### src/rtl/ring_out_arbiter_pkg.sv
// ----------------------------------------------------------------------------
// ring_out_arbiter_pkg
//   Shared definitions for the ring output arbiter and its holding stage:
//   one-hot FSM state encoding, ring packet counter width and saturation
//   value, source-select encodings for cur_src, and the field layout of a
//   packed ring word (PRW) as stored in the output holding register.
// ----------------------------------------------------------------------------
package ring_out_arbiter_pkg;

    // Number of sources feeding the ring output (ring pass-through, local).
    localparam int NUM_PORTS = 2;

    // Consecutive ring packet counter.
    localparam int                    RING_CNT_W   = 4;
    localparam logic [RING_CNT_W-1:0] RING_CNT_MAX = 4'd15;

    // Packed ring word layout inside the holding stage: eop in bit 0,
    // datapath bits immediately above it.
    localparam int PRW_EOP      = 0;
    localparam int PRW_DATA_LSB = 1;

    // cur_src encodings (one-hot owner, all-zero when nobody owns the output).
    localparam logic [NUM_PORTS-1:0] SRC_NONE  = 2'b00;
    localparam logic [NUM_PORTS-1:0] SRC_RING  = 2'b01;
    localparam logic [NUM_PORTS-1:0] SRC_LOCAL = 2'b10;

    // Arbiter FSM, one-hot.
    typedef enum logic [2:0] {
        s_idle  = 3'b001,
        s_ring  = 3'b010,
        s_local = 3'b100
    } arb_state_e;

    // Saturating increment of the ring packet counter.
    function automatic logic [RING_CNT_W-1:0] ring_cnt_inc(input logic [RING_CNT_W-1:0] v);
        if (v == RING_CNT_MAX) begin
            return v;
        end
        return v + 1'b1;
    endfunction

endpackage

### src/rtl/ring_out_hold_reg.sv
// ----------------------------------------------------------------------------
// ring_out_hold_reg
//   Single-entry registered holding stage with srdy/drdy on both sides.
//   Output data and valid come straight from flops. The stage accepts a new
//   word whenever it is empty or its current word is being drained in the
//   same cycle, so it sustains one word per cycle.
//
//   Ports:
//     clk        - clock, rising edge
//     reset      - asynchronous active-low reset, clears valid and data
//     in_srdy_i  - upstream word valid
//     in_drdy_o  - stage can take a word this cycle
//     in_data_i  - upstream word (width bits)
//     out_srdy_o - stage holds a valid word
//     out_drdy_i - downstream takes the held word this cycle
//     out_data_o - held word
// ----------------------------------------------------------------------------
module ring_out_hold_reg #(
    parameter int width = 65
) (
    input  logic             clk,
    input  logic             reset,
    input  logic             in_srdy_i,
    output logic             in_drdy_o,
    input  logic [width-1:0] in_data_i,
    output logic             out_srdy_o,
    input  logic             out_drdy_i,
    output logic [width-1:0] out_data_o
);

    logic             full_q;
    logic [width-1:0] data_q;
    logic             load;

    // Empty, or emptying this cycle.
    assign in_drdy_o  = ~full_q | out_drdy_i;
    assign load       = in_srdy_i & in_drdy_o;
    assign out_srdy_o = full_q;
    assign out_data_o = data_q;

    always_ff @(posedge clk or negedge reset) begin
        if (!reset) begin
            full_q <= 1'b0;
            data_q <= '0;
        end else begin
            if (load) begin
                full_q <= 1'b1;
                data_q <= in_data_i;
            end else if (out_drdy_i) begin
                full_q <= 1'b0;
            end
        end
    end

endmodule

### src/rtl/ring_out_arbiter.sv
// ----------------------------------------------------------------------------
// ring_out_arbiter
//   Merges ring pass-through packets and locally injected packets onto the
//   ring output. Packets are never interleaved: once a source is granted it
//   keeps the output until its eop word transfers. Ring traffic is preferred,
//   but after max_ring_pkts consecutive ring packets a waiting local packet is
//   forced in; a local packet always clears that count, so a waiting ring
//   packet wins the arbitration right after it.
//
//   Handshake (all three interfaces): a word moves in a cycle where srdy and
//   drdy are both 1. srdy may not depend on drdy. drdy here depends only on
//   FSM state, the srdy inputs and the holding stage, never on data.
//
//   Ports:
//     clk                         - clock, rising edge
//     reset                       - asynchronous active-low reset
//     rin_srdy/drdy/data/eop      - ring pass-through words from the tap
//     lin_srdy/drdy/data/eop      - local injection words
//     lro_srdy/drdy/data/eop      - ring output, driven from flops
//     cur_src                     - one-hot output owner (bit0 ring, bit1 local)
// ----------------------------------------------------------------------------
module ring_out_arbiter
    import ring_out_arbiter_pkg::*;
#(
    parameter int rdp_sz        = 64,
    parameter int max_ring_pkts = 4
) (
    input  logic                 clk,
    input  logic                 reset,
    input  logic                 rin_srdy,
    output logic                 rin_drdy,
    input  logic [rdp_sz-1:0]    rin_data,
    input  logic                 rin_eop,
    input  logic                 lin_srdy,
    output logic                 lin_drdy,
    input  logic [rdp_sz-1:0]    lin_data,
    input  logic                 lin_eop,
    output logic                 lro_srdy,
    input  logic                 lro_drdy,
    output logic [rdp_sz-1:0]    lro_data,
    output logic                 lro_eop,
    output logic [NUM_PORTS-1:0] cur_src
);

    localparam int                    HOLD_W   = rdp_sz + 1;
    localparam logic [RING_CNT_W-1:0] MAX_RING = RING_CNT_W'(max_ring_pkts);

    arb_state_e              state_q, state_d;
    logic [RING_CNT_W-1:0]   ring_cnt_q, ring_cnt_d;

    logic                    hold_in_srdy;
    logic                    hold_in_drdy;
    logic [HOLD_W-1:0]       hold_in_data;
    logic [HOLD_W-1:0]       hold_out_data;
    logic                    hold_ok;

    logic                    pick_local;
    logic                    grant_ring;
    logic                    grant_local;
    logic                    rin_xfer;
    logic                    lin_xfer;

    // While reset is held the holding stage reads as empty; keep both drdy
    // low anyway so nothing is accepted until reset is released.
    assign hold_ok = reset & hold_in_drdy;

    // ------------------------------------------------------------------
    // Grant selection. In s_idle the new owner is chosen from the srdy
    // inputs and its first word moves in the same cycle. Local wins when the
    // ring has used up its run of packets or the ring has nothing to send.
    // ------------------------------------------------------------------
    always_comb begin
        pick_local  = lin_srdy & ((ring_cnt_q >= MAX_RING) | ~rin_srdy);
        grant_ring  = (state_q == s_ring)
                    | ((state_q == s_idle) & rin_srdy & ~pick_local);
        grant_local = (state_q == s_local)
                    | ((state_q == s_idle) & pick_local);
    end

    assign rin_drdy = grant_ring  & hold_ok;
    assign lin_drdy = grant_local & hold_ok;
    assign rin_xfer = rin_srdy & rin_drdy;
    assign lin_xfer = lin_srdy & lin_drdy;

    // ------------------------------------------------------------------
    // Data path into the holding stage.
    // ------------------------------------------------------------------
    always_comb begin
        hold_in_srdy = (grant_ring & rin_srdy) | (grant_local & lin_srdy);
        hold_in_data = '0;
        if (grant_local) begin
            hold_in_data[PRW_EOP]                  = lin_eop;
            hold_in_data[PRW_DATA_LSB +: rdp_sz]   = lin_data;
        end else begin
            hold_in_data[PRW_EOP]                  = rin_eop;
            hold_in_data[PRW_DATA_LSB +: rdp_sz]   = rin_data;
        end
    end

    ring_out_hold_reg #(
        .width (HOLD_W)
    ) u_hold (
        .clk        (clk),
        .reset      (reset),
        .in_srdy_i  (hold_in_srdy),
        .in_drdy_o  (hold_in_drdy),
        .in_data_i  (hold_in_data),
        .out_srdy_o (lro_srdy),
        .out_drdy_i (lro_drdy),
        .out_data_o (hold_out_data)
    );

    assign lro_data = hold_out_data[PRW_DATA_LSB +: rdp_sz];
    assign lro_eop  = hold_out_data[PRW_EOP];

    // ------------------------------------------------------------------
    // Owner indication. Inside a packet the state names the owner even on
    // bubble cycles; in s_idle it shows whichever source moves a word now.
    // ------------------------------------------------------------------
    always_comb begin
        cur_src = SRC_NONE;
        case (state_q)
            s_ring:  cur_src = SRC_RING;
            s_local: cur_src = SRC_LOCAL;
            default: begin
                if (rin_xfer) begin
                    cur_src = SRC_RING;
                end else if (lin_xfer) begin
                    cur_src = SRC_LOCAL;
                end
            end
        endcase
    end

    // ------------------------------------------------------------------
    // Next state. A single-word packet leaves the FSM in s_idle; a
    // multi-word packet locks the grant until its eop word moves.
    // ------------------------------------------------------------------
    always_comb begin
        state_d    = state_q;
        ring_cnt_d = ring_cnt_q;

        case (state_q)
            s_idle: begin
                if (rin_xfer && !rin_eop) begin
                    state_d = s_ring;
                end else if (lin_xfer && !lin_eop) begin
                    state_d = s_local;
                end
            end
            s_ring: begin
                if (rin_xfer && rin_eop) begin
                    state_d = s_idle;
                end
            end
            s_local: begin
                if (lin_xfer && lin_eop) begin
                    state_d = s_idle;
                end
            end
            default: state_d = s_idle;
        endcase

        if (rin_xfer && rin_eop) begin
            ring_cnt_d = ring_cnt_inc(ring_cnt_q);
        end
        if (lin_xfer && lin_eop) begin
            ring_cnt_d = '0;
        end
    end

    always_ff @(posedge clk or negedge reset) begin
        if (!reset) begin
            state_q    <= s_idle;
            ring_cnt_q <= '0;
        end else begin
            state_q    <= state_d;
            ring_cnt_q <= ring_cnt_d;
        end
    end

endmodule

### config.mk
export PLATFORM = asap7
export DESIGN_NAME = ring_out_arbiter
export DESIGN_NICKNAME = d
export VERILOG_FILES = /design/src/rtl/ring_out_arbiter_pkg.sv /design/src/rtl/ring_out_hold_reg.sv /design/src/rtl/ring_out_arbiter.sv
export SDC_FILE = /design/constraint.sdc
export NUM_CORES = 1
export LEC_CHECK = 0
export ABC_AREA = 1
export BUFFER_PORTS_ARGS = -buffer_cell BUFx3_ASAP7_75t_R
export CELL_PAD_IN_SITES_DETAIL_PLACEMENT = 1
export CELL_PAD_IN_SITES_GLOBAL_PLACEMENT = 2
export CORE_MARGIN = 1.2
export CORE_UTILIZATION = 30
export CORNER = BC
export DETAILED_ROUTE_END_ITERATION = 12
export PLACE_DENSITY_LB_ADDON = 0.1
export SETUP_SLACK_MARGIN = 5.0
export SYNTH_ARGS = -nofsm -noshare
export SYNTH_HDL_FRONTEND = slang
export SYNTH_SLANG_ARGS = --single-unit
### constraint.sdc
# times in ps, capacitances in fF
create_clock -name clk -period 259 [get_ports clk]
set_input_delay 25.9 -clock clk [delete_from_list [all_inputs] [get_ports clk]]
set_output_delay 25.9 -clock clk [all_outputs]
set_load 2 [all_outputs]
## After elaboration in Yosys (flattened, before gate mapping)

Cells that the tools add are included.

- Flip-flop bits (word level): 73
- Bits in latches: 0
- Bits in writable memories: 0
- ROM bits: 0
- Input bits: 135
- Output and inout port bits: 70
- Memories kept: 0

- $add $sub $neg: 1
- Multiply operators: 0
- Div/mod/pow operators: 0
- $lt $le $gt $ge: 1
- Eq/ne operators: 8
- Shifts and indexed selects: 0
- Mux-type cells: 16
- Bitwise gates (word level): 20
- Reduce and logical (&&, ||, !) cells: 10

Operators by type and width:

| kind | number |
|---|---|
| 2-to-1 mux 65 bit | 1 |
| AND 1 bit | 12 |
| 2-to-1 mux 3 bit | 4 |
| 2-to-1 mux 4 bit | 3 |
| one-hot mux 3 bit (3 select lines) | 1 |
| OR 1 bit | 5 |
| adder 4 x 1 -> 4 bit, second input constant | 1 |
| equality test 4 bit, second input constant | 1 |
| >= comparator 4 x 3 -> 1 bit, second input constant | 1 |
| logical AND 1 bit | 4 |
| 2-to-1 mux 1 bit | 4 |
| 2-to-1 mux 2 bit | 2 |
| inequality test 2 x 1 -> 1 bit, second input constant | 2 |
| one-hot mux 2 bit (2 select lines) | 1 |
| nonzero test 2 bit | 2 |
| equality test 3 x 1 -> 1 bit, second input constant | 1 |
| equality test 3 x 2 -> 1 bit, second input constant | 1 |
| equality test 3 bit, second input constant | 1 |
| inequality test 3 x 1 -> 1 bit, second input constant | 1 |
| inequality test 3 bit, second input constant | 1 |
| NOT 1 bit | 3 |
| AND reduction 3 bit | 1 |
| logical NOT 1 bit | 2 |
| AND reduction 2 bit | 1 |

## Depth between registers and ports, before layout

- Depth in word-level cells: 13
- Depth in mapped cells: 10
- Gate-level depth less buffers: 9

## Modules after synthesis

From an unflattened synthesis, not the netlist that was laid out.

- Cell total of the unflattened synthesis: 567
- Area, all modules: 75.510 µm²

By module, submodules not included:

| module | times used | cells an instance | area an instance (µm²) | seq. area each (µm²) |
|---|---|---|---|---|
| ring_out_hold_reg | 1 | 348 | 53.494 | 25.019 |
| ring_out_arbiter | 1 | 219 | 22.016 | 2.654 |

## Least setup slack after synthesis

No wires, ideal clock.

- Kind: register to register
- Start: register state_q[1]
- End: register u_hold.data_q[52] (netlist: u_hold.out_data_o[52])
- Arrival time: 187.4 ps
- Required time: 243.7 ps
- Slack: 56.3 ps
- Stages on the path, launching flop included: 11
- Path buffers: 2
- Path through: DFFASRHQNx1 INVx1 AND3x1 INVx1 AOI21x1 INVx1 AOI22x1 BUFx6f BUFx6f NAND2x2 OAI21x1

- Cells in the longest elaborated chain, start to end: 7
- Elaborated cells between the ends (all ways): 13
- Classes of those cells: 3 x eq/ne; 1 x mux; 9 x bitwise

RTL lines:

| what | RTL line | text |
|---|---|---|
| from (decl) | ring_out_arbiter.sv:48 | `arb_state_e state_q, state_d;` |
| from (signal assigned) | ring_out_arbiter.sv:174 | `state_q <= s_idle;` |
| from (signal assigned) | ring_out_arbiter.sv:177 | `state_q <= state_d;` |
| equality test 3 x 1 -> 1 bit | ring_out_arbiter.sv:75, ring_out_arbiter.sv:77 |  |
| AND 1 bit (2 in series) | ring_out_arbiter.sv:75 | `\| ((state_q == s_idle) & rin_srdy & ~pick_local);` |
| OR 1 bit | ring_out_arbiter.sv:75 |  |
| AND 1 bit | ring_out_arbiter.sv:89 | `hold_in_srdy = (grant_ring & rin_srdy) \| (grant_local & lin_srdy);` |
| OR 1 bit | ring_out_arbiter.sv:89 |  |
| AND 1 bit | ring_out_hold_reg.sv:37 | `assign load = in_srdy_i & in_drdy_o;` |
| to (signal assigned) | ring_out_hold_reg.sv:48 | `data_q <= in_data_i;` |
| to (decl) | ring_out_hold_reg.sv:32 | `logic [width-1:0] data_q;` |

Parallel ways exist; a longest one is shown, timed or not.
A chain may end at the register's enable or synchronous reset.

## Final worst setup path

- Start: register state_q[1]
- End: register u_hold.data_q[7] (netlist: u_hold.out_data_o[7])

Same word-level chain as after synthesis.

==> impl_results.md <==
- Status: finished, violations left
- Failing checks: negative setup slack
- Critical path startpoint: state_q[1]
- DR pass1 iterations: 4
- Routed M4 length: ~150 um
- Buffers on Ports: 204
- RSZ-0062 raised after global routing: false
- Top-Level Pins: 205
- CP Capture Type: flop
- Flop-to-flop setup slack: -2 ps
- Mapped Cells: 559
- GPL Wtd Cong: 0.517
- XOR/XNOR Fraction of Synth Area: 0%
- Ys Warns: 1
- Max clock buf depth: 2
- Hpwl dp: 1.39 mm
- Max-cap violations: 0
- Critical Path RT: 298 ps
- Vias: ~5,300
- Psw: 924 uW
- WP data arrival: 300 ps
- Vias in the first global route: 5,592
- Overall Power: 2360 uW
- Number of nets in the layout: 978
- Post-synth cell types: 23
- Synthesized area per cell: 0.120 sq um
- Seq/Total Area, Yosys: roughly two fifths
- Final period utilization: 101%
- Comb pwr share: 51.2%
- Relative slew slack: 63.3%
- HP Class: in2reg
- Mean number of vias per cell: approximately 5.5
- Maximum vdd ir drop: 0.00637 V
- Count of pins over their slew limit: 0
- GRT Total Usage: 7.00%
- CTS tree: done
- Number of DRC markers in iteration 0: 60
- Synthesized flop and latch total: 73
- Root buffer cell: BUFx4
- Ant diodes: 0
- Pin count of the biggest net entering global routing: 51
- Worst hold slack: roughly 2.9 ps
- Clk pin slew, worst setup/hold paths: ~19 ps
- Clock Skew: 3.03 ps
- Pwr/cell area: 24,900 mW/mm^2
- DRT Wirelength: 1.72 mm
- Most common cell after layout, fill and taps aside: BUFx3
- Layout area overhead: 40.7%
- Post-route insts no fill: 956
- Adder-cell area share of the yosys netlist: 0%
- P_int: 1440 uW
- Worst Path Max Fanout: 48
- Share of cells above drive strength 1: 31.4%
- Die footprint: 302 sq um
- DIE WIDTH: 17.4 um
- Post-placement cell count: 929
- Die H: about 17 um
- Switching share of power: between 30 and 40%
- H-tree depth: 3
- Kind of critical path: reg2reg
- Routed M2 length: 637 um
- Tmin final: between 200 and 300 ps
- Cell Rows: 54
- Peak Freq: ~3800 MHz
- Total global routing overflow: 0
- M3 WL: 787 um
- Clk sinks: 73
- Leakage Power: 0.0484 uW
- Clock latency at the later pin of the worst-skew pair: 47 ps
- Actual slew at the worst max-slew pin: 117 ps
- Placeable Area: between 200 and 250 sq um
- Pre-CTS setup slack: ~35 ps
- Post-route ant nets: 0
- DRC: 0
- Main combinational cell family by area after synthesis: compound AO/OA/AOI/OAI gates
- CTS Buf Count: 9
- Flop pwr share: 35.3%
- Post-Syn Area: 67.3 sq um
- Setup total negative slack: -6.93 ps
- Complex-gate fraction of the synthesized area: 23.8%
- Critical path destination: u_hold.out_data_o[7]
- Simple-Gate Fraction of Synth Area: 21.7%
- Reg-to-Reg Start: state_q[1]
- Most frequent cells in the layout: BUFx3, INVx1, NOR2x1
- First-pass GRT wire length: 2.70 mm
- Critical path launch point type: flop
- Hold Vio Cnt, Final: 0
- Routed len/inst: ~1.8 um
- Clock Power Share: 13.6%
- Final setup margin: -1.96 ps
- R2R Path End: u_hold.out_data_o[7]
- Initial Util: 31.0%
- Worst r2r path cells: 9
- Final setup vio count: 7
routing by layer:
metal  share of wire [%]  vias up  track usage, %
M3                    46      267            13.5
M7                     0        -               0
M1                     -     2160               -
M2                    37     2716            14.2
M4                   9.0      122            3.01
M5                   8.1        0            3.79
M6                     0        0               0
what timing repair did:
item                                    CTS  global route
setup buffers                             3             3
gates cloned                              1             1
pin swaps                                 2             0
hold endpoints to repair                 24             0
hold buffers                              3             0
endpoints found under the setup margin    1             9
gates resized for setup                   0             2
critical path, stage by stage, from the launching register on:
cell and delay (ps):
DFFASRHQNx1 49, NAND2x1 16, OR2x2 21, OAI21x1 15, BUFx3 21, NAND2x1 14
AOI22x1 18, BUFx24 25, NAND2x1 27, OAI21x1 11
synthesized netlist by cell type, drive strengths merged:
cell | n | share of area (%)
BUF | 28 | 3.6
AOI21 | 5 | 0.87
NOR3 | 2 | 0.48
NAND3 | 2 | 0.48
AOI22 | 1 | 0.22
OAI21 | 71 | 12
AO21 | 68 | 8.8
DFFASRHQN | 73 | 41
AND2 | 3 | 0.39
AND3 | 3 | 0.39
NAND2 | 72 | 10
NOR2 | 74 | 9.6
AO22 | 1 | 0.19
AO31 | 3 | 1.0
OR2 | 1 | 0.13
OA21 | 2 | 0.30
TIEHI | 1 | 0.065
INV | 149 | 9.7
power by group through the flow:
stage                     clock network, uW  registers, uW  logic (uW)
after CTS                               328            836        1210
after detailed placement                  0            848        1190
after global placement                    0            844        1180
after global routing                    341            848        1280
final                                   320            832        1210
after floorplan                           0            828         750
worst min-delay path by stage:
stage | startpoint | to | slack (ps) | depth (start not counted)
after global routing | lin_data[19] | u_hold.out_data_o[20] | 0.8 | 4
after global placement | reset | u_hold.out_data_o[33] | 31 | 1
after detailed placement | reset | u_hold.out_data_o[33] | 31 | 1
after floorplan | reset | state_q[0] | 0.1 | 0
after CTS | lin_data[17] | u_hold.out_data_o[18] | 1 | 4
final | lin_data[21] | u_hold.out_data_o[22] | 3 | 4
flip-flops by register name, summed over array words and instances, names as in the netlist:
signal / cells
ring_cnt_q: 4
state_q: 3
u_hold.out_data_o: 65
u_hold.out_srdy_o: 1
area by class of cell:
class                           count  area, sq um
Inverter                          149         6.55
Clock buffer                       15         1.82
Tap cell                          108         3.15
Tie cell                           73         3.19
Fill cell                        1551          123
Timing Repair Buffer              229         21.6
Multi-Input combinational cell    308         30.6
Sequential cell                    73         27.7
Clock inverter                      1       0.0729
per-stage QoR:
step	util, %	instance area (sq um)
final	43.6	94.7
after global routing	43.6	94.7
after CTS	43.2	94.0
after detailed placement	42.0	91.3
after global placement	42.0	91.3
after floorplan	-	70.5
cell families (layout without fill, tap and decap cells):
logic type / Yosys count / after routing
DFF: 73 / 73
and+or+nand+nor: 157 / 157
AOI/OAI and AO/OA: 151 / 151
buffers and inverters: 177 / 394
other: 1 / 73
Power figures use the tool's default switching activity.
